This run uses the IHP SG13G2 PDK with a modified .lib file. The gates' delay, capacitance and power values were changed, so the results differ from those of the original IHP SG13G2. The other PDK files (.lef, .gds, wire RC) are unchanged.

### config.mk
export PLATFORM = ihp-sg13g2
export DESIGN_NAME = fpga_selftest_top
export DESIGN_NICKNAME = d
export VERILOG_FILES = /design/src/rtl/fpga_selftest_top.sv
export SDC_FILE = /design/constraint.sdc
export NUM_CORES = 1
export LEC_CHECK = 0
export ABC_AREA = 0
export ABC_CLOCK_PERIOD_IN_PS = 2750
export BUFFER_PORTS_ARGS = -buffer_cell sg13g2_buf_2
export CAP_MARGIN = 10
export CORE_ASPECT_RATIO = 0.5
export CORE_UTILIZATION = 50
export CTS_CLUSTER_SIZE = 8
export DETAILED_ROUTE_END_ITERATION = 16
export LIB_FILES = /design/modified/sg13g2_stdcell_typ_1p20V_25C.lib
export PLACE_DENSITY = 0.64
export SETUP_SLACK_MARGIN = 0.2
export SLEW_MARGIN = 20
export SYNTH_ARGS = -nofsm -noshare
export SYNTH_HDL_FRONTEND = slang
export SYNTH_SLANG_ARGS = --single-unit
### constraint.sdc
create_clock -name clk_in1_p_0 -period 2.75 [get_ports clk_in1_p_0]
set_clock_uncertainty 0.2 [all_clocks]
set_input_delay 0.55 -clock clk_in1_p_0 [delete_from_list [all_inputs] [get_ports clk_in1_p_0]]
set_output_delay 0.55 -clock clk_in1_p_0 [all_outputs]
set_load 0.02 [all_outputs]
### src/rtl/fpga_selftest_top.sv
// Board-level self-test: a pattern generator feeds a FIFO, an LFSR-throttled consumer drains it,
// and a checker regenerates the stream. The results are sticky done/error flags.
module fpga_selftest_top #(
    parameter int unsigned IMG_WIDTH      = 16,
    parameter int unsigned IMG_HEIGHT     = 8,
    parameter int unsigned NUM_FRAMES     = 2,
    parameter int unsigned PIX_W          = 10,
    parameter int unsigned FIFO_DEPTH     = 8,
    parameter int unsigned TIMEOUT        = 4096,
    parameter int          INJECT_ERR_IDX = -1,
    parameter bit          FORCE_STALL    = 1'b0
) (
    input  logic clk_in1_p_0,
    input  logic clk_in1_n_0,
    input  logic reset_i,
    input  logic enable_i_0,
    output logic done_o_0,
    output logic error_0
);
    localparam int unsigned XW = (IMG_WIDTH > 1) ? $clog2(IMG_WIDTH) : 1;
    localparam int unsigned YW = (IMG_HEIGHT > 1) ? $clog2(IMG_HEIGHT) : 1;
    localparam int unsigned FW = $clog2(NUM_FRAMES + 1);
    localparam int unsigned AW = $clog2(FIFO_DEPTH);
    localparam int unsigned PW = AW + 1;
    localparam int unsigned TW = $clog2(TIMEOUT + 1);
    localparam int unsigned EW = PIX_W + 2;
    localparam int unsigned LAST_IDX = IMG_WIDTH * IMG_HEIGHT * NUM_FRAMES - 1;

    typedef enum logic [1:0] {StIdle, StRun, StFinish} state_e;

    state_e        state_q;
    logic [XW-1:0] gen_x_q, chk_x_q;
    logic [YW-1:0] gen_y_q, chk_y_q;
    logic [FW-1:0] gen_f_q, chk_f_q;
    logic [PW-1:0] wr_ptr_q, rd_ptr_q;
    logic [EW-1:0] mem [FIFO_DEPTH];
    logic [7:0]    lfsr_q;
    logic [TW-1:0] tmo_q;
    logic          done_q, error_q;

    logic          full, empty, push, pop, inject, mismatch, last_pop, fb;
    logic [EW-1:0] gen_entry, rd_entry, exp_entry;
    logic          unused_clk_n;

    assign unused_clk_n = clk_in1_n_0;

    function automatic logic [31:0] lin_idx(input logic [XW-1:0] x, input logic [YW-1:0] y,
                                            input logic [FW-1:0] f);
        return 32'(f) * IMG_WIDTH * IMG_HEIGHT + 32'(y) * IMG_WIDTH + 32'(x);
    endfunction

    // Entry layout: {sof, eol, pixel}
    function automatic logic [EW-1:0] entry(input logic [XW-1:0] x, input logic [YW-1:0] y,
                                            input logic [FW-1:0] f);
        logic [31:0] sum;
        sum = 32'(x) + 32'd3 * 32'(y) + 32'd7 * 32'(f);
        return {(x == '0) && (y == '0), x == XW'(IMG_WIDTH - 1), sum[PIX_W-1:0]};
    endfunction

    assign empty     = (wr_ptr_q == rd_ptr_q);
    assign full      = (wr_ptr_q == {~rd_ptr_q[AW], rd_ptr_q[AW-1:0]});
    assign push      = (state_q == StRun) && (gen_f_q < FW'(NUM_FRAMES)) && !full;
    assign pop       = (state_q == StRun) && lfsr_q[0] && !empty && !FORCE_STALL;
    assign inject    = (INJECT_ERR_IDX >= 0) && (lin_idx(gen_x_q, gen_y_q, gen_f_q)
                                                 == 32'(INJECT_ERR_IDX));
    assign gen_entry = entry(gen_x_q, gen_y_q, gen_f_q) ^ {{(EW-1){1'b0}}, inject};
    assign rd_entry  = mem[rd_ptr_q[AW-1:0]];
    assign exp_entry = entry(chk_x_q, chk_y_q, chk_f_q);
    assign mismatch  = pop && (rd_entry != exp_entry);
    assign last_pop  = pop && (lin_idx(chk_x_q, chk_y_q, chk_f_q) == LAST_IDX);
    assign fb        = lfsr_q[7] ^ lfsr_q[5] ^ lfsr_q[4] ^ lfsr_q[3];

    always_ff @(posedge clk_in1_p_0) begin
        if (push) mem[wr_ptr_q[AW-1:0]] <= gen_entry;
    end

    always_ff @(posedge clk_in1_p_0) begin
        if (reset_i) begin
            state_q  <= StIdle;
            gen_x_q  <= '0;
            gen_y_q  <= '0;
            gen_f_q  <= '0;
            chk_x_q  <= '0;
            chk_y_q  <= '0;
            chk_f_q  <= '0;
            wr_ptr_q <= '0;
            rd_ptr_q <= '0;
            lfsr_q   <= 8'hA5;
            tmo_q    <= '0;
            done_q   <= 1'b0;
            error_q  <= 1'b0;
        end else begin
            if (push) begin
                wr_ptr_q <= wr_ptr_q + PW'(1);
                if (gen_x_q == XW'(IMG_WIDTH - 1)) begin
                    gen_x_q <= '0;
                    if (gen_y_q == YW'(IMG_HEIGHT - 1)) begin
                        gen_y_q <= '0;
                        gen_f_q <= gen_f_q + FW'(1);
                    end else begin
                        gen_y_q <= gen_y_q + YW'(1);
                    end
                end else begin
                    gen_x_q <= gen_x_q + XW'(1);
                end
            end
            if (pop) begin
                rd_ptr_q <= rd_ptr_q + PW'(1);
                if (chk_x_q == XW'(IMG_WIDTH - 1)) begin
                    chk_x_q <= '0;
                    if (chk_y_q == YW'(IMG_HEIGHT - 1)) begin
                        chk_y_q <= '0;
                        chk_f_q <= chk_f_q + FW'(1);
                    end else begin
                        chk_y_q <= chk_y_q + YW'(1);
                    end
                end else begin
                    chk_x_q <= chk_x_q + XW'(1);
                end
            end
            if (mismatch) error_q <= 1'b1;
            unique case (state_q)
                StIdle: begin
                    if (enable_i_0) state_q <= StRun;
                end
                StRun: begin
                    lfsr_q <= {lfsr_q[6:0], fb};
                    tmo_q  <= pop ? '0 : tmo_q + TW'(1);
                    if (last_pop) begin
                        state_q <= StFinish;
                        done_q  <= 1'b1;
                    end else if (!pop && (tmo_q == TW'(TIMEOUT))) begin
                        state_q <= StFinish;
                        done_q  <= 1'b1;
                        error_q <= 1'b1;
                    end
                end
                StFinish: ;
                default: state_q <= StIdle;
            endcase
        end
    end

    assign done_o_0 = done_q;
    assign error_0  = error_q;
endmodule

### ihp-sg13g2_excerpts/config.mk
# Excerpt of ihp-sg13g2/config.mk
# The design's config.mk overrides what is set with ?=.
export DONT_USE_CELLS += \
sg13g2_lgcp_1 \
sg13g2_sighold \
sg13g2_slgcp_1 \
sg13g2_dfrbp_2
export MIN_ROUTING_LAYER    ?= Metal2
export MAX_ROUTING_LAYER    ?= Metal5
### ihp-sg13g2_excerpts/tech.lef
# Excerpt of ihp-sg13g2/lef/sg13g2_tech.lef
LAYER Metal1
  TYPE ROUTING ;
  DIRECTION HORIZONTAL ;
  PITCH 0.42 ;
  WIDTH 0.16 ;
END Metal1
LAYER Metal2
  TYPE ROUTING ;
  DIRECTION VERTICAL ;
  PITCH 0.48 ;
  WIDTH 0.20 ;
END Metal2
LAYER Metal3
  TYPE ROUTING ;
  DIRECTION HORIZONTAL ;
  PITCH 0.42 ;
  WIDTH 0.20 ;
END Metal3
LAYER Metal4
  TYPE ROUTING ;
  DIRECTION VERTICAL ;
  PITCH 0.48 ;
  WIDTH 0.20 ;
END Metal4
LAYER Metal5
  TYPE ROUTING ;
  DIRECTION HORIZONTAL ;
  PITCH 0.42 ;
  WIDTH 0.20 ;
END Metal5
# Excerpt of ihp-sg13g2/lef/sg13g2_stdcell.lef
SITE CoreSite
  CLASS CORE ;
  SIZE 0.48 BY 3.78 ;
END CoreSite
### ihp-sg13g2_excerpts/setRC.tcl
# Excerpt of ihp-sg13g2/setRC.tcl
# Resistance in kohm and capacitance in pF, per um of wire. Final timing uses extracted values instead.
set_layer_rc -layer Metal2 -resistance 2.53519E-03 -capacitance 1.69121E-04
set_layer_rc -layer Metal3 -resistance 1.54329E-03 -capacitance 1.82832E-04
set_layer_rc -layer Metal4 -resistance 6.31424E-04 -capacitance 1.66454E-04
set_layer_rc -layer Metal5 -resistance 6.84051E-04 -capacitance 8.57431E-05
set_wire_rc -signal -resistance 2.07259E-03 -capacitance 1.73072E-04
set_wire_rc -clock -resistance 2.48603E-03 -capacitance 1.44812E-04
### ihp-sg13g2_excerpts/modified/cells.lib
/* Modified .lib (not the original IHP SG13G2 values) */
/* Excerpt of the modified library that the flow read. Cells: for some kinds of gate, the type with
   the most instances after synthesis (run 1). Some cells of the worst setup path after synthesis
   (run 1) are included. Delay tables are given for some arcs of that path, cut to the rows and
   columns near its slews and loads. Where several tables fit an arc's edges, the slowest sets its
   delay; tables that set no delay on this path are left out. The other tables are samples, cut to
   their first index points. Other cells, attributes and tables are omitted. */
/* /design/modified/sg13g2_stdcell_typ_1p20V_25C.lib (modified) */
library (sg13g2_stdcell_typ_1p20V_25C) {
  delay_model : table_lookup;
  capacitive_load_unit (1,pf);
  leakage_power_unit : "1pW";
  time_unit : "1ns";
  voltage_unit : "1V";
  nom_voltage : 1.2;
  power_lut_template (POWER_7x7ds1) {
    variable_1 : input_transition_time;
    variable_2 : total_output_net_capacitance;
  }
  lu_table_template (TIMING_DELAY_7x7ds1) {
    variable_1 : input_net_transition;
    variable_2 : total_output_net_capacitance;
  }
  power_lut_template (passive_POWER_7x1ds1) {
    variable_1 : input_transition_time;
  }
  cell (sg13g2_a21oi_1) {
    area : 9.072;
    cell_leakage_power : 83.5682;
    pin (Y) {
      direction : "output";
      function : "!((A1*A2)+B1)";
      max_capacitance : 0.3;
      timing () {
        related_pin : "A2";
        timing_sense : negative_unate;
        timing_type : combinational;
        cell_fall (TIMING_DELAY_7x7ds1) {
          index_1 ("0.0186, 0.0966");
          index_2 ("0.001, 0.0234");
          values ( \
            "0.0384792, 0.121654", \
            "0.0638222, 0.154513" \
          );
        }
      }
    }
    pin (A1) {
      direction : "input";
      capacitance : 0.00328517;
    }
    pin (A2) {
      direction : "input";
      capacitance : 0.00332394;
    }
    pin (B1) {
      direction : "input";
      capacitance : 0.00313734;
    }
  }
  cell (sg13g2_and2_1) {
    area : 9.072;
    cell_leakage_power : 99.0792;
    pin (X) {
      direction : "output";
      function : "(A*B)";
      max_capacitance : 0.3;
    }
    pin (A) {
      direction : "input";
      capacitance : 0.00287309;
    }
    pin (B) {
      direction : "input";
      capacitance : 0.00286582;
    }
  }
  cell (sg13g2_and4_1) {
    area : 14.5152;
    pin (X) {
      direction : "output";
      function : "(A*B*C*D)";
      max_capacitance : 0.3;
      timing () {
        related_pin : "D";
        timing_sense : positive_unate;
        timing_type : combinational;
        cell_rise (TIMING_DELAY_7x7ds1) {
          index_1 ("0.0186, 0.0966");
          index_2 ("0.001, 0.0234");
          values ( \
            "0.150843, 0.240316", \
            "0.181029, 0.270916" \
          );
        }
      }
    }
    pin (A) {
      direction : "input";
      capacitance : 0.00267784;
    }
    pin (B) {
      direction : "input";
      capacitance : 0.00282024;
    }
    pin (C) {
      direction : "input";
      capacitance : 0.00281504;
    }
    pin (D) {
      direction : "input";
      capacitance : 0.00282404;
    }
  }
  cell (sg13g2_buf_1) {
    area : 7.2576;
    cell_leakage_power : 100.388;
    pin (X) {
      direction : "output";
      function : "A";
      max_capacitance : 0.3;
    }
    pin (A) {
      direction : "input";
      capacitance : 0.00233129;
    }
  }
  cell (sg13g2_buf_2) {
    area : 9.072;
    pin (X) {
      direction : "output";
      function : "A";
      max_capacitance : 0.6;
      timing () {
        related_pin : "A";
        timing_sense : positive_unate;
        timing_type : combinational;
        cell_rise (TIMING_DELAY_7x7ds1) {
          index_1 ("0.0186, 0.0966, 0.174");
          index_2 ("0.001, 0.0468, 0.078");
          values ( \
            "0.044294, 0.0996996, 0.134274", \
            "0.0738716, 0.130131, 0.164668", \
            "0.0930091, 0.150439, 0.185028" \
          );
        }
      }
    }
    pin (A) {
      direction : "input";
      capacitance : 0.00269784;
    }
  }
  cell (sg13g2_dfrbpq_1) {
    area : 48.9888;
    cell_leakage_power : 270.573;
    pin (Q) {
      direction : "output";
      function : "IQ";
      max_capacitance : 0.3;
      timing () {
        related_pin : "CLK";
        timing_sense : non_unate;
        timing_type : rising_edge;
        cell_rise (TIMING_DELAY_7x7ds1) {
          index_1 ("0.0186, 0.0966");
          index_2 ("0.001, 0.0234");
          values ( \
            "0.148496, 0.210478", \
            "0.184189, 0.246717" \
          );
        }
      }
    }
    pin (CLK) {
      direction : "input";
      capacitance : 0.00293586;
      internal_power () {
        rise_power (passive_POWER_7x1ds1) {
          index_1 ("0.0186, 0.0966, 0.174");
          values ( \
            "0.00961072, 0.00927463, 0.0092976" \
          );
        }
      }
    }
    pin (D) {
      direction : "input";
      capacitance : 0.0015048;
    }
    pin (RESET_B) {
      direction : "input";
      capacitance : 0.00539186;
    }
    ff (IQ,IQN) {
      clear : "RESET_B'";
      clocked_on : "CLK";
      next_state : "D";
    }
  }
  cell (sg13g2_inv_1) {
    area : 5.4432;
    cell_leakage_power : 27.7214;
    pin (Y) {
      direction : "output";
      function : "!(A)";
      max_capacitance : 0.3;
      timing () {
        related_pin : "A";
        timing_sense : negative_unate;
        timing_type : combinational;
        cell_rise (TIMING_DELAY_7x7ds1) {
          index_1 ("0.0186, 0.0966");
          index_2 ("0.001, 0.0234, 0.039");
          values ( \
            "0.0125445, 0.0517871, 0.0781636", \
            "0.0242984, 0.0777012, 0.105129" \
          );
        }
      }
    }
    pin (A) {
      direction : "input";
      capacitance : 0.00424383;
    }
  }
  cell (sg13g2_mux2_1) {
    area : 18.144;
    cell_leakage_power : 145.34;
    pin (X) {
      direction : "output";
      function : "(!S*A0)+(S*A1)";
      max_capacitance : 0.3;
      timing () {
        related_pin : "A1";
        timing_sense : positive_unate;
        timing_type : combinational;
        cell_fall (TIMING_DELAY_7x7ds1) {
          index_1 ("0.0186, 0.0966");
          index_2 ("0.001, 0.0234");
          values ( \
            "0.0649856, 0.115085", \
            "0.0862123, 0.136973" \
          );
        }
      }
      internal_power () {
        related_pin : "S";
        rise_power (POWER_7x7ds1) {
          index_1 ("0.0186, 0.0966, 0.174");
          index_2 ("0.001, 0.0234, 0.039");
          values ( \
            "0.00644451, 0.00671473, 0.00673426", \
            "0.00637966, 0.00663618, 0.00667764", \
            "0.0063575, 0.00656376, 0.00660749" \
          );
        }
      }
    }
    pin (A0) {
      direction : "input";
      capacitance : 0.00336447;
    }
    pin (A1) {
      direction : "input";
      capacitance : 0.00349038;
    }
    pin (S) {
      direction : "input";
      capacitance : 0.00611088;
    }
  }
  cell (sg13g2_nand2_1) {
    area : 7.2576;
    cell_leakage_power : 71.4961;
    pin (Y) {
      direction : "output";
      function : "!(A*B)";
      max_capacitance : 0.3;
      timing () {
        related_pin : "A";
        timing_sense : negative_unate;
        timing_type : combinational;
        cell_rise (TIMING_DELAY_7x7ds1) {
          index_1 ("0.0186, 0.0966");
          index_2 ("0.001, 0.0234");
          values ( \
            "0.016357, 0.0625394", \
            "0.031468, 0.0932494" \
          );
        }
      }
    }
    pin (A) {
      direction : "input";
      capacitance : 0.00392486;
    }
    pin (B) {
      direction : "input";
      capacitance : 0.00405024;
    }
  }
  cell (sg13g2_nor2_1) {
    area : 7.2576;
    cell_leakage_power : 73.8019;
    pin (Y) {
      direction : "output";
      function : "!(A+B)";
      max_capacitance : 0.3;
    }
    pin (A) {
      direction : "input";
      capacitance : 0.00370963;
    }
    pin (B) {
      direction : "input";
      capacitance : 0.00356125;
    }
  }
  cell (sg13g2_nor4_1) {
    area : 10.8864;
    pin (Y) {
      direction : "output";
      function : "!(A+B+C+D)";
      max_capacitance : 0.3;
      timing () {
        related_pin : "C";
        timing_sense : negative_unate;
        timing_type : combinational;
        cell_rise (TIMING_DELAY_7x7ds1) {
          index_1 ("0.0186, 0.0966");
          index_2 ("0.001, 0.0234, 0.039");
          values ( \
            "0.068342, 0.255184, 0.383502", \
            "0.0850962, 0.273271, 0.402034" \
          );
        }
      }
    }
    pin (A) {
      direction : "input";
      capacitance : 0.00364383;
    }
    pin (B) {
      direction : "input";
      capacitance : 0.00366366;
    }
    pin (C) {
      direction : "input";
      capacitance : 0.00362624;
    }
    pin (D) {
      direction : "input";
      capacitance : 0.00345576;
    }
  }
  cell (sg13g2_o21ai_1) {
    area : 9.072;
    cell_leakage_power : 77.2504;
    pin (Y) {
      direction : "output";
      function : "!((A1+A2)*B1)";
      max_capacitance : 0.3;
      timing () {
        related_pin : "A1";
        timing_sense : negative_unate;
        timing_type : combinational;
        cell_rise (TIMING_DELAY_7x7ds1) {
          index_1 ("0.0186, 0.0966");
          index_2 ("0.001, 0.0234, 0.039");
          values ( \
            "0.0588205, 0.196792, 0.291266", \
            "0.0839065, 0.225308, 0.320031" \
          );
        }
      }
    }
    pin (A1) {
      direction : "input";
      capacitance : 0.00428187;
    }
    pin (A2) {
      direction : "input";
      capacitance : 0.00424256;
    }
    pin (B1) {
      direction : "input";
      capacitance : 0.00407623;
    }
  }
  cell (sg13g2_or2_1) {
    area : 9.072;
    cell_leakage_power : 60.8944;
    pin (X) {
      direction : "output";
      function : "(A+B)";
      max_capacitance : 0.3;
      timing () {
        related_pin : "A";
        timing_sense : positive_unate;
        timing_type : combinational;
        cell_rise (TIMING_DELAY_7x7ds1) {
          index_1 ("0.0186, 0.0966, 0.174");
          index_2 ("0.001, 0.0234");
          values ( \
            "0.0501664, 0.108883", \
            "0.0832421, 0.142425", \
            "0.104572, 0.164529" \
          );
        }
      }
    }
    pin (A) {
      direction : "input";
      capacitance : 0.00288844;
    }
    pin (B) {
      direction : "input";
      capacitance : 0.00268763;
    }
  }
  cell (sg13g2_tiehi) {
    area : 7.2576;
    cell_leakage_power : 37.743;
    pin (L_HI) {
      direction : "output";
      function : "1";
    }
  }
  cell (sg13g2_xnor2_1) {
    area : 14.5152;
    cell_leakage_power : 118.808;
    pin (Y) {
      direction : "output";
      function : "!(A^B)";
      max_capacitance : 0.3;
      internal_power () {
        related_pin : "B";
        rise_power (POWER_7x7ds1) {
          index_1 ("0.0186, 0.0966");
          index_2 ("0.001, 0.0234, 0.039");
          values ( \
            "0.00787511, 0.00784238, 0.00766372", \
            "0.0075413, 0.00769737, 0.00765944" \
          );
        }
      }
    }
    pin (A) {
      direction : "input";
      capacitance : 0.00562179;
    }
    pin (B) {
      direction : "input";
      capacitance : 0.00508831;
    }
  }
  cell (sg13g2_xor2_1) {
    area : 14.5152;
    pin (X) {
      direction : "output";
      function : "(A^B)";
      max_capacitance : 0.3;
      timing () {
        related_pin : "B";
        timing_sense : positive_unate;
        timing_type : combinational;
        when : "!A";
        cell_fall (TIMING_DELAY_7x7ds1) {
          index_1 ("0.0186, 0.0966");
          index_2 ("0.001, 0.0234");
          values ( \
            "0.0518173, 0.0908006", \
            "0.0717939, 0.111702" \
          );
        }
      }
    }
    pin (A) {
      direction : "input";
      capacitance : 0.00574527;
    }
    pin (B) {
      direction : "input";
      capacitance : 0.00513561;
    }
  }
}
(results with the modified .lib)
# Word-level counts from Yosys, hierarchy flattened
# Memory sizes are Yosys's and may differ from the RTL's. A register that Yosys moved wholly into a read port is not among the register bits.
# Cells that the tools add are included.
# op_classes
mul	4
eq_ne	13
mux	19
n_addsub	15
n_lt_le_gt_ge	1
bitwise	5
reduce_logical	24
# ops
cell	count
4-bit by 1-bit adder with 4-bit output, second input constant	4
6-bit by 5-bit adder with 7-bit output	2
13-bit by 1-bit adder with 13-bit output, second input constant	1
13-bit == test, second input constant	1
13-bit 2-to-1 mux	1
4-bit by 5-bit adder with 6-bit output	2
3-bit 2-to-1 mux	4
12-bit inequality test	1
10-bit by 4-bit adder with 11-bit output	1
11-bit by 8-bit == test with 1-bit output, second input constant	1
9-bit by 7-bit adder with 10-bit output	1
2-bit by 3-bit multiplier with 5-bit output, first input constant	2
3-bit by 2-bit multiplier with 5-bit output, first input constant	2
1-bit logical AND	9
3-bit AND reduction	3
4-bit == test	2
4-bit == test, second input constant	2
4-bit logical NOT	2
1-bit 2-to-1 mux	8
4-bit 2-to-1 mux	2
3-bit by 1-bit adder with 3-bit output, second input constant	2
3-bit == test, second input constant	2
3-bit logical NOT	2
2-bit 2-to-1 mux	3
other kinds (13)	21
# word_totals
ram_bits	72
reg_bits	51
out_inout_bits	2
mem_count	1
# memory_table
memory	depth	width	rd	rd_ports_with_merged_regs	write_ports	line_no	source
mem	8	9	1	1	1	36	logic [EW-1:0] mem [FIFO_DEPTH];

# Longest topological paths before layout
# Gate-level depths: netlist (run 1).
# logic_depth
word_depth	9
mapped_depth	11
ltp_nobuf	9

# Worst setup path before layout (run 1)
# Ideal clock, no wire load.
# synth_path
path_kind	register -> register
startpoint	register (tool-made name)
endpoint	register error_q (netlist: error_0)
arrival_ns	1.153
synth_period_minus_slack_ns	1.470
setup_ns	0.117
path_buffers	2
stages_incl_launch_ff	10
path_slack_ns	1.280
t_required_ns	2.433
cell_sequence	dfrbpq_1 > buf_2 > buf_2 > mux4_1 > mux2_1 > xor2_1 > nor4_1 > and2_1 > and4_1 > a21oi_1
# synth_rtl
element	line_no	source
to (signal assigned)	91	error_q <= 1'b0;
to (signal assigned)	121	if (mismatch) error_q <= 1'b1;
to (signal assigned)	135	error_q <= 1'b1;
to (decl)	39	logic done_q, error_q;

# Final worst setup path (run 1)
# layout_path
startpoint	register gen_f_q[1]
endpoint	memory mem[4][4] in the netlist's numbering
# layout_between
elab_chain_len	5
elab_cells_between_ends	7
cone_classes	add/sub: 1; mul: 1; order compare: 1; mux: 2; reduce/logical: 2
# layout_lines
element	line_no	source
from (decl)	34	logic [FW-1:0] gen_f_q, chk_f_q;
from (signal assigned)	99	gen_f_q <= gen_f_q + FW'(1);
branches (longest 5 deep; another with 6-bit by 5-bit adder with 7-bit output)	--	
to (decl)	36	
# Several ways; the timed one is not identified.

# Cells and area after synthesis (run 1), for the excerpt's cell types
# synth_cell_usage
lib_cell	count	area_um2
dfrbpq_1	118	5780.7
mux2_1	77	1397.1
nor2_1	60	435.5
xnor2_1	50	725.8
nand2_1	30	217.7
a21oi_1	29	263.1
o21ai_1	25	226.8
xor2_1	23	333.8
buf_1	21	152.4
buf_2	17	154.2
inv_1	13	70.8
or2_1	10	90.7
and2_1	9	81.6
nor4_1	6	65.3
and4_1	5	72.6
tiehi	1	7.3
types not in the excerpt (21)	136	2042.6
total	630	12118.0

# Worst setup path after synthesis (run 1), arc by arc
# Ideal clock, no wire load.
# synth_path_start
path_kind	register -> register
launch_clk_at_ns	0.0000
# synth_path_arcs
lib_cell	arc	edge_in_out	input_transition_ns	load_pF	arc_delay_ns
dfrbpq_1	CLK to Q	rise to rise	0.0000	0.0027	0.1448
buf_2	A to X	rise to rise	0.0226	0.0741	0.1316
buf_2	A to X	rise to rise	0.1258	0.0737	0.1676
mux4_1	S0 to X	rise to fall	0.1254	0.0034	0.1693
mux2_1	A1 to X	fall to fall	0.0272	0.0050	0.0764
xor2_1	B to X	fall to fall	0.0276	0.0036	0.0587
nor4_1	C to Y	fall to rise	0.0300	0.0029	0.0864
and2_1	A to X	rise to rise	0.0792	0.0029	0.1049
and4_1	D to X	rise to rise	0.0302	0.0034	0.1648
a21oi_1	A2 to Y	rise to fall	0.0436	0.0015	0.0486
# synth_path_end
arrival_ns	1.1530
t_required_ns	2.4335
path_slack_ns	1.2805

(results with the modified .lib)
==> run metrics, run 1 <==
outcome finished, violations left; failing checks fanout limit; share of total power in the clock network 0.526; Seq/Total Area, Yosys 0.477; final routed wire length divided by cell count roughly 23 microns; required time worst endpoint ~2700 ps; sequential cell area approximately 5800 sq um; leading cell types in the layout, fill and taps excluded sg13g2_dfrbpq_1 (118), sg13g2_tiehi (118), sg13g2_mux2_1 (77); Detail Route Antenna Nets 0; critical path peak fanout 8; drt drc 0; type of the setup path with the least slack reg2reg; # Max-Cap Violations 0; overall die height 145 microns; average via count per standard cell roughly 5.8; wire length of the first global-routing pass between 30,000 and 40,000 microns; NetSw approximately 0.86 mW; area of the core 23,300 sq um; share of the clock period used by the worst path after layout 0.642; vias in the first global route 4,758; cell count after synthesis 630; H-tree level count 5; routed wire length 18,300 microns; largest net degree at the start of global routing 17; cell chain of the critical path buf_1 > xor2_1 > nor3_1 > o21ai_1 > o21ai_1 > o21ai_1 > a21oi_2 > xnor2_1 > mux2_1; worst endpoint data arrival time approximately 1700 ps; peak clock frequency supported by timing about 570 MHz; overall overflow remaining after global route 0; Max rail drop VDD about 0.005 V; Diodes inserted 0; total track usage 0.0685; count of cells resized by post-cts repair 0; total Metal4 wirelength after detailed routing 180 microns; delay of the slowest cell on the worst path around 280 ps; fillers about 1,200; clock latency on the worst-skew pair 280 ps; Final Slew Violations 0; row count 28; top cell family by delay on the critical path compound AO/OA/AOI/OAI gates; wire length on Metal2 about 9600 microns; leakage power of the design between 400 and 500 nW; RSZ-0062 raised after global routing no; Worst-path clk slew approximately 20 ps; buffer cell driving the clock tree root sg13g2_buf_8; initial standard-cell utilization of the core 0.521; Worst Reg2Reg Path Length in Cells 9; Hold WC Path Type reg2reg; input/output buffers 4; layout overhead on the synthesized area 17.3%; number of tap instances 0; cell type contributing the most total cell area after synthesis sg13g2_dfrbpq_1; Fin Hold WS about 64 ps; combined area of all synthesized cells between 10,000 and 15,000 sq um; amount of wire on Metal3 after detailed routing about 8500 microns; horizontal die dimension approximately 260 microns; ratio of cells with drive above 1 in the final layout 0.0958; power share of the combinational group 0.047; overall via count from detail_route 4,573; routability congestion estimate from global placement approximately 0.44; number of max-fanout violations in the final report 1; initial antenna violation count 0; warning count from the yosys run 1; min Tclk post-route between 1500 and 2000 ps; total clock sinks between 100 and 150; power density over cell area between 300 and 400 nW/um^2; Yosys top cell area share 0.477; floorplan die area between 30,000 and 40,000 sq um; transition time of the tightest slew-check pin 551 ps; final layout net count 789; accumulated negative setup slack 0 ps; final count of negative-setup-slack endpoints 0; CTS Hold Bufs 0; distinct cell type count after synthesis 37; Critical Path Sink Type register; final hold vios 0; clock tree from TritonCTS done; average instance area after synthesis ~19 sq um; number of synthesized register bits around 120; Hold Path Stages 2; worst-case clock buffer depth 3; standard cell with the maximum stage delay on the critical path sg13g2_dfrbpq_1; multi-input gate area in the final layout between 5000 and 6000 sq um; commonest register cell after synthesis sg13g2_dfrbpq_1; Post-CTS Setup Bufs 0; Flop pwr share 0.427; Critical path buffers and inverters 1; HPWL reported at the end of detailed placement 12,600 microns; top cells by area in the synthesized netlist sg13g2_dfrbpq_1 (48%), sg13g2_mux2_1 (12%), sg13g2_xnor2_1 (6.0%), sg13g2_mux4_1 (5.0%), sg13g2_nor2_1 (3.6%); critical path startpoint category register; critical path depth in cells 9; Initial DRT Pass Iterations 4; I/O pin count 6; clock buffer count from CTS 49; internal power of the cells 4.19 mW; Crit path top cell by count sg13g2_o21ai_1; worst slew margin relative to its limit 0.780; initial DRC count 190; switching power share of the total 0.171
==> power by group through the flow <==
stage | Combinational, mW | Sequential [mW] | Clock [mW]
2_1_floorplan | 0.211 | 2.14 | 0
3_3_place_gp | 0.231 | 2.17 | 0
3_5_place_dp | 0.234 | 2.17 | 0
4_1_cts | 0.236 | 2.16 | 2.68
5_1_grt | 0.263 | 2.16 | 2.79
6_report | 0.236 | 2.16 | 2.66
==> registers in the layout, summed over array words and instances, names as in the netlist, 2 cells and up, named ones only <==
name      cells
chk_f_q       2
chk_x_q       4
chk_y_q       3
gen_f_q       2
gen_x_q       4
gen_y_q       3
lfsr_q        8
mem          64
rd_ptr_q      4
state_q       2
tmo_q        13
wr_ptr_q      4
==> final timing paths <==
kind	startpoint	end	slack [ps]
setup / recovery	gen_f_q[1]$_SDFFE_PP0P_	mem[4][4]$_DFFE_PP_	980
hold / removal	done_o_0$_SDFFE_PP0P_	done_o_0$_SDFFE_PP0P_	60
setup reg to reg	gen_f_q[1]$_SDFFE_PP0P_	mem[4][4]$_DFFE_PP_	980
hold reg to reg	done_o_0$_SDFFE_PP0P_	done_o_0$_SDFFE_PP0P_	60
==> through the flow <==
| step | total power [mW] | utilization | cell area [sq um] | instances | worst slack, ps |
|---|---|---|---|---|---|
| after detailed placement | 2.40 | 0.542 | 12600 | 734 | 961 |
| after global routing | 5.21 | 0.611 | 14200 | 793 | 813 |
| after global placement | 2.40 | 0.542 | 12600 | 734 | 997 |
| final | 5.05 | 0.611 | 14200 | 793 | 983 |
| after CTS | 5.08 | 0.611 | 14200 | 793 | 955 |
| after floorplan | 2.36 | - | 13000 | 747 | 1280 |
==> kinds of logic (layout without fill, tap and decap cells) <==
group                  after synthesis  count (layout)  synth area share
AO/OA/AOI/OAI                       76              76            0.0633
XOR/XNOR                            73              73            0.0874
buffers and inverters               70             116            0.0618
flip-flops                         118             118             0.477
multiplexers                        93              93             0.166
other                                1             118          0.000599
AND/OR/NAND/NOR                    199             199             0.144
==> worst register-to-register path, delay by kind of cell, from the launching register on <==
family	cells	stage delay, ps
flip-flops	1	280
buffers and inverters	1	180
AO/OA/AOI/OAI	4	480
XOR/XNOR	2	370
multiplexers	1	110
AND/OR/NAND/NOR	1	40
==> cells in the mapped netlist (6+ instances only) <==
| library cell | number |
|---|---|
| sg13g2_nand4_1 | 6 |
| sg13g2_nor3_1 | 14 |
| sg13g2_and2_1 | 9 |
| sg13g2_buf_8 | 8 |
| sg13g2_mux4_1 | 16 |
| sg13g2_a21oi_1 | 29 |
| sg13g2_buf_2 | 17 |
| sg13g2_buf_4 | 9 |
| sg13g2_or2_1 | 10 |
| sg13g2_nor2_1 | 60 |
| sg13g2_nor2b_1 | 20 |
| sg13g2_buf_1 | 21 |
| sg13g2_dfrbpq_1 | 118 |
| sg13g2_xor2_1 | 23 |
| sg13g2_nand2_1 | 30 |
| sg13g2_mux2_1 | 77 |
| sg13g2_nand2b_1 | 10 |
| sg13g2_o21ai_1 | 25 |
| sg13g2_nand3_1 | 16 |
| sg13g2_nor4_1 | 6 |
| sg13g2_a22oi_1 | 10 |
| sg13g2_xnor2_1 | 50 |
| sg13g2_inv_1 | 13 |
==> final cells by class <==
| cell class | count | share of cell area |
|---|---|---|
| Tie cell | 118 | 0.0603 |
| Inverter | 14 | 0.00549 |
| Timing Repair Buffer | 43 | 0.0226 |
| Clock buffer | 59 | 0.112 |
| Multi-Input combinational cell | 441 | 0.393 |
| Sequential cell | 118 | 0.407 |
==> layer usage <==
layer   up-vias  GRT usage  part of all wire
Metal4        0          0            0.0099
Metal5        -          0                 0
Metal3       46      0.117              0.47
Metal2     2055      0.161              0.52
Metal1     2472          -                 -
Power figures use the tool's default switching activity.
==> run 2: changes to the inputs <==
ABC_CLOCK_PERIOD_IN_PS = 1500   (was 2750)
PLACE_DENSITY = 0.67   (was 0.64)
clock period = 1.5 ns   (was 2.75 ns; I/O delays follow)
(results with the modified .lib)
==> run 2 against run 1 <==
Net effect:
- combinational power up 130%
- sequential share of layout area down 3.7 points
- count of clock-buffer cells in the layout unchanged
- the flow finishes with violations (fanout limit, setup timing)
- critical path type unchanged
- first-iteration DRC count up 73%
- sequential cell count unchanged
- largest power group unchanged
- fmax up 18%
- sequential power up 82%
- critical path depth up 2
==> run metrics, run 2 (synthesis gave the netlist of run 1 again) <==
final hold vios 0 (unchanged); Fin Hold WS 60.7 ps (-3.19 ps); leakage power of the design 407 nW (-6.8%); floorplan die area 37,000 sq um (unchanged); H-tree level count 5 (unchanged); input/output buffers 4 (unchanged); power density over cell area 597 nW/um^2 (+68%); internal power of the cells 7.75 mW (+85%); Initial DRT Pass Iterations 4 (unchanged); flip-flop count of the largest register after layout 64 (unchanged); PnR worst setup slack -0.126 ps (-983 ps); Hold WC Path Type reg2reg; delay of the slowest cell on the worst path 190 ps (-90 ps); worst-case clock buffer depth 3 (unchanged); RSZ-0062 raised after global routing yes; row count 28 (unchanged); total clock sinks 118 (unchanged); average via count per standard cell 5.47 (-5.2%); Critical Path Sink Type register; Diodes inserted 0 (unchanged); transition time of the tightest slew-check pin 245 ps (-306 ps); vias in the first global route 5,083 (+6.8%); sequential cell area 5820 sq um (+0.63%); type of the setup path with the least slack reg2reg; buffer cell driving the clock tree root sg13g2_buf_8; failing checks fanout limit, setup timing; number of tap instances 0 (unchanged); switching power share of the total 0.176 (+0.00495); worst endpoint data arrival time 1460 ps (-280 ps); share of the clock period used by the worst path after layout 1.00 (+0.358); outcome finished, violations left; wire length of the first global-routing pass 31,800 microns (+5.3%); drt drc 0 (unchanged); Worst Reg2Reg Path Length in Cells 11 (+2); leading cell types in the layout, fill and taps excluded sg13g2_tiehi (118), sg13g2_buf_1 (107), sg13g2_dfrbpq_1 (98); ratio of cells with drive above 1 in the final layout 0.191 (+0.0952); peak clock frequency supported by timing 667 MHz (+18%); layout overhead on the synthesized area 30.0%; HPWL reported at the end of detailed placement 13,700 microns (+8.7%); final count of negative-setup-slack endpoints 1 (+1); top cell family by delay on the critical path compound AO/OA/AOI/OAI gates; horizontal die dimension 255 microns (unchanged); Detail Route Antenna Nets 0 (unchanged); multi-input gate area in the final layout 5710 sq um (+2.2%); min Tclk post-route 1500 ps (-267 ps); share of total power in the clock network 0.523 (-0.003); critical path peak fanout 5 (-3); number of max-fanout violations in the final report 1 (unchanged); area of the core 23,300 sq um (unchanged); critical path depth in cells 11 (+2); power share of the combinational group 0.058 (+0.011); largest net degree at the start of global routing 17 (unchanged); routability congestion estimate from global placement 0.436 (unchanged); critical path startpoint category register; clock buffer count from CTS 49 (unchanged); clock latency on the worst-skew pair 280 ps (about the same); fillers 1,031 (-11%); NetSw 1.65 mW (+91%); final routed wire length divided by cell count 22.1 microns (-4.0%); total track usage 0.0717 (+0.00318); cell chain of the critical path buf_8 > nand2b_2 > a21oi_2 > o21ai_1 > a221oi_1 > buf_2 > nor2_2 > o21ai_1 > nand3b_1 > and4_1 > a21oi_2; Hold Path Stages 2 (unchanged); # Max-Cap Violations 0 (unchanged); leading cell type in the layout, fill and taps excluded sg13g2_tiehi; initial antenna violation count 0 (unchanged); Power Total 9.40 mW (+86%); Worst-path clk slew 20 ps (about the same); Critical path buffers and inverters 2 (+1); initial standard-cell utilization of the core 0.521 (unchanged); overall die height 145 microns (unchanged); Max rail drop VDD 0.00957 V (+95%); Final Slew Violations 0 (unchanged); overall overflow remaining after global route 0 (unchanged); final layout net count 912 (+16%); Flop pwr share 0.419 (-0.008); I/O pin count 6 (unchanged); standard cell with the maximum stage delay on the critical path sg13g2_dfrbpq_2; worst slew margin relative to its limit 0.902 (+0.122); initial DRC count 329 (+73%); clock tree from TritonCTS done; routed wire length 20,300 microns (+11%); required time worst endpoint 1460 ps (-1260 ps); overall via count from detail_route 5,010 (+9.6%)
[run 2: cell types whose count changed in the layout (fill, tap and decap cells not counted), sizes merged]
cell	delta
buf	+121
dlygate4sd3	+2
[run 2: power by group through the flow]
stage	Combinational [mW]	Clock [mW]	Sequential, mW
2_1_floorplan	0.388	0	3.93
3_3_place_gp	0.453	0	3.96
3_5_place_dp	0.461	0	3.96
4_1_cts	0.501	4.95	3.94
5_1_grt	0.590	5.14	3.95
6_report	0.542	4.91	3.94
[run 2: cell type report]
cell class / instances / area share
flip-flops and latches: 118 / 0.369
multi-input cells: 441 / 0.362
repair buffers: 166 / 0.108
clock buffers: 59 / 0.101
tie cells: 118 / 0.0544
inverters: 14 / 0.00507
[run 2: per-layer routing]
layer   vias to the layer above  global-route usage  wire length [microns]
Metal1                     2727                   -                      -
Metal2                     2189               0.180                  11300
Metal3                       94               0.114                   8460
Metal4                        0                   0                    487
Metal5                        -                   0                      0
[run 2: tightest hold or removal path, delay by kind of cell (launching register included)]
family          cells  cell delay [ps]
flops               1              170
buf+inv             1               20
compound gates      1               40
[run 2: final timing paths]
path / start / endpoint / slack (ps)
worst max-delay path: chk_y_q[0]$_SDFFE_PP0P_ / error_0$_SDFF_PP0_ / -0.1
worst min-delay path: done_o_0$_SDFFE_PP0P_ / done_o_0$_SDFFE_PP0P_ / 60
worst max register to register: chk_y_q[0]$_SDFFE_PP0P_ / error_0$_SDFF_PP0_ / -0.1
worst min register to register: done_o_0$_SDFFE_PP0P_ / done_o_0$_SDFFE_PP0P_ / 60
[run 2: per-stage QoR]
step           setup slack [ps]  utilization  area [sq um]  std cells  TNS [ps]
6_report                 -0.126        0.677         15800        916    -0.126
3_3_place_gp              -19.1        0.568         13200        786     -19.1
4_1_cts                    10.1        0.658         15300        883         0
5_1_grt                   -95.5        0.677         15800        916      -496
2_1_floorplan              88.5            -         13000        747         0
3_5_place_dp              -44.9        0.568         13200        786     -44.9
[run 2: timing repair]
action                                  4_1_cts  5_1_grt
endpoints found under the setup margin       79       78
endpoints found under the hold margin         2        0
gates resized for setup                      49       35
pin swaps                                    21       33
setup buffers                                36       33
hold buffers                                  2        0
==> run 3: changes to the inputs <==
ABC_AREA = 1   (was 0)
(results with the modified .lib)
==> run 3 against run 2 <==
Net effect:
- the flow still finishes with violations (fanout limit, setup timing)
- non-clock buffer count down 41
- critical path depth up 6
- wire length down 2.1%
- worst setup slack worse by 8.7 ps
- critical endpoint unchanged
- die area down 3.4%
- sequential cell count unchanged
- combinational power down 16%
- critical path type unchanged
- clock power about the same
- global-route usage up 0.51 points
- sequential power about the same
- sequential share of layout area up 1.7 points
==> run metrics, run 3 <==
initial DRC count 238 (-28%); worst endpoint data arrival time 1480 ps (+20 ps); endpoint of the lowest-slack register-to-register path error_0$_SDFF_PP0_; transition time of the tightest slew-check pin 299 ps (+54.3 ps); final routed wire length divided by cell count 19.5 microns (-12%); average via count per standard cell 5.22 (-4.5%); distinct cell type count after synthesis 32 (-14%); number of tap instances 0 (unchanged); peak clock frequency supported by timing 663 MHz (-0.57%); Worst R2R Start chk_y_q[1]$_SDFFE_PP0P_; Diodes inserted 0 (unchanged); critical path peak fanout 5 (unchanged); clock buffer count from CTS 49 (unchanged); post-synthesis xor/xnor area fraction 0.0662 (-0.0212); worst-case clock buffer depth 3 (unchanged); vias in the first global route 5,476 (+7.7%); main combinational cell family by area after synthesis simple AND/OR/NAND/NOR gates; Worst-path clk slew 20 ps (about the same); Fin Hold WS 67.2 ps (+6.54 ps); Critical Path Sink Type register; final hold vios 0 (unchanged); wire length of the first global-routing pass 32,200 microns (+1.3%); sequential cell area 5810 sq um (-0.16%); buffer cell driving the clock tree root sg13g2_buf_8; share of the clock period used by the worst path after layout 1.01 (+0.00578); largest net degree at the start of global routing 17 (unchanged); Power Total 9.29 mW (-1.2%); initial standard-cell utilization of the core 0.510 (-0.0104); # Max-Cap Violations 0 (unchanged); clock tree from TritonCTS done; overall via count from detail_route 5,310 (+6.0%); ratio of cells with drive above 1 in the final layout 0.193 (+0.00168); PnR worst setup slack -8.80 ps (-8.67 ps); row count 28 (unchanged); combined area of all synthesized cells 11,600 sq um (-4.1%); failing checks fanout limit, setup timing; leading cell type in the layout, fill and taps excluded sg13g2_tiehi; Seq/Total Area, Yosys 0.498 (+0.0206); Hold Path Stages 2 (unchanged); multi-input gate area in the final layout 5040 sq um (-12%); final layout net count 1,012 (+11%); Compound-Gate Fraction of Synth Area 0.109 (+0.0460); Worst Setup SP chk_y_q[1]$_SDFFE_PP0P_; Yosys top cell area share 0.498 (+0.0206); critical path startpoint category register; total track usage 0.0768 (+0.00513); drt drc 0 (unchanged); final cell utilization of the core 0.661 (-0.0156); leakage power of the design 394 nW (-3.1%); top cells by area in the synthesized netlist sg13g2_dfrbpq_1 (50%), sg13g2_o21ai_1 (5.7%), sg13g2_xnor2_1 (5.5%), sg13g2_nor2_1 (5.1%), sg13g2_nand2_1 (5.1%); Worst R2R Setup Slack -9 ps (about the same); floorplan die area 35,800 sq um (-3.4%); overall die height 143 microns (-1.6%); cell type contributing the most total cell area after synthesis sg13g2_dfrbpq_1; commonest register cell after synthesis sg13g2_dfrbpq_1; initial antenna violation count 0 (unchanged); routed wire length 19,800 microns (-2.1%); Initial DRT Pass Iterations 6 (+2); number of synthesized register bits 118 (unchanged); HPWL reported at the end of detailed placement 14,100 microns (+2.9%); average instance area after synthesis 15.4 sq um (-20%); power density over cell area 617 nW/um^2 (+3.4%); number of max-fanout violations in the final report 1 (unchanged); Final Slew Violations 0 (unchanged); total clock sinks 118 (unchanged); most common cell in the netlist sg13g2_dfrbpq_1; most instantiated cells after synthesis sg13g2_dfrbpq_1 (118), sg13g2_inv_1 (99), sg13g2_nor2_1 (82), sg13g2_nand2_1 (81), sg13g2_o21ai_1 (73); routability congestion estimate from global placement 0.458 (+5.1%); area of the core 22,800 sq um (-2.2%); fraction of synthesized area in multiplexers 0.0390 (-0.127); flip-flop count of the largest register after layout 64 (unchanged); simple-gate share of the synthesized area 0.205 (+0.0604); worst slew margin relative to its limit 0.881 (-0.0217); Max rail drop VDD 0.0129 V (+35%); RSZ-0062 raised after global routing yes; I/O pin count 6 (unchanged); layout overhead on the synthesized area 29.6%; crit path capture error_0$_SDFF_PP0_; Hold WC Path Type reg2reg; warning count from the yosys run 1 (unchanged); type of the setup path with the least slack reg2reg; leading cell types in the layout, fill and taps excluded sg13g2_tiehi (118), sg13g2_dfrbpq_1 (103), sg13g2_inv_1 (89); final count of negative-setup-slack endpoints 3 (+2); input/output buffers 4 (unchanged); H-tree level count 5 (unchanged); cell count after synthesis 754 (+20%); Worst Reg2Reg Path Length in Cells 17 (+6); min Tclk post-route 1510 ps (+8.67 ps); Detail Route Antenna Nets 0 (unchanged); required time worst endpoint 1470 ps (about the same); outcome finished, violations left; clock latency on the worst-skew pair 280 ps (about the same); horizontal die dimension 251 microns (-1.8%); overall overflow remaining after global route 0 (unchanged); fillers 1,120 (+8.6%)
run 3: what timing repair did:
item	in CTS	in global routing
endpoints found under the setup margin	71	84
hold endpoints to repair	4	0
hold buffers	2	0
resized for setup	28	46
pin swaps	12	20
setup buffers	15	19
run 3: final cells by class:
class	count	share of cell area
Inverter	102	0.0387
Timing Repair Buffer	125	0.0775
Sequential cell	118	0.386
Tie cell	118	0.0569
Multi-Input combinational cell	494	0.335
Clock buffer	60	0.106
run 3: worst max-delay path, cell delays in order (launching register included):
cell and delay, ps:
sg13g2_dfrbpq_2 210, sg13g2_xnor2_1 90, sg13g2_xnor2_1 90, sg13g2_buf_1 70, sg13g2_nand2_1 40, sg13g2_nor2b_2 60, sg13g2_xnor2_1 70, sg13g2_xnor2_1 80
sg13g2_xnor2_1 100, sg13g2_nor2_2 40, sg13g2_nor2b_2 40, sg13g2_xnor2_1 60, sg13g2_xnor2_1 60, sg13g2_nand2_1 50, sg13g2_nor2b_2 50, sg13g2_nor2b_1 40
sg13g2_nor2b_2 30, sg13g2_nor2b_1 20
run 3: metrics by stage:
step,cell area [sq um],setup slack (ps),instances,TNS [ps]
global placement,12900,8.94,921,0
global route,15100,-133,1017,-2350
floorplan,12500,70.1,871,0
finish,15100,-8.80,1017,-16.8
CTS,14700,4.57,998,0
detailed placement,12900,-38.3,921,-491
run 3: how the worst min path moves through the flow:
stage	slack (ps)	end	start
6_report	70	mem[1][3]$_DFFE_PP_	mem[1][3]$_DFFE_PP_
5_1_grt	80	mem[0][8]$_DFFE_PP_	mem[0][8]$_DFFE_PP_
2_1_floorplan	50	tmo_q[0]$_SDFFE_PP0P_	tmo_q[0]$_SDFFE_PP0P_
3_5_place_dp	60	done_o_0$_SDFFE_PP0P_	done_o_0$_SDFFE_PP0P_
3_3_place_gp	60	done_o_0$_SDFFE_PP0P_	done_o_0$_SDFFE_PP0P_
4_1_cts	70	chk_x_q[2]$_SDFFE_PP0P_	chk_x_q[2]$_SDFFE_PP0P_
run 3: kinds of logic after synthesis:
group	after synthesis
AOI/OAI and AO/OA	136
xor gates and xnor gates	53
buffers and inverters	141
DFF	118
muxes	25
other	1
and+or+nand+nor	280
run 3: where the power goes:
group / internal (mW) / switching [mW]
clock: 3.61 / 1.28
sequential: 3.88 / 0.0603
combinational: 0.160 / 0.293
run 3: layer usage:
layer	wire, microns	share of wire	global-route usage
Metal2	10700	0.54	0.193
Metal3	8650	0.44	0.123
Metal4	507	0.026	0
Metal5	5	0.00025	0
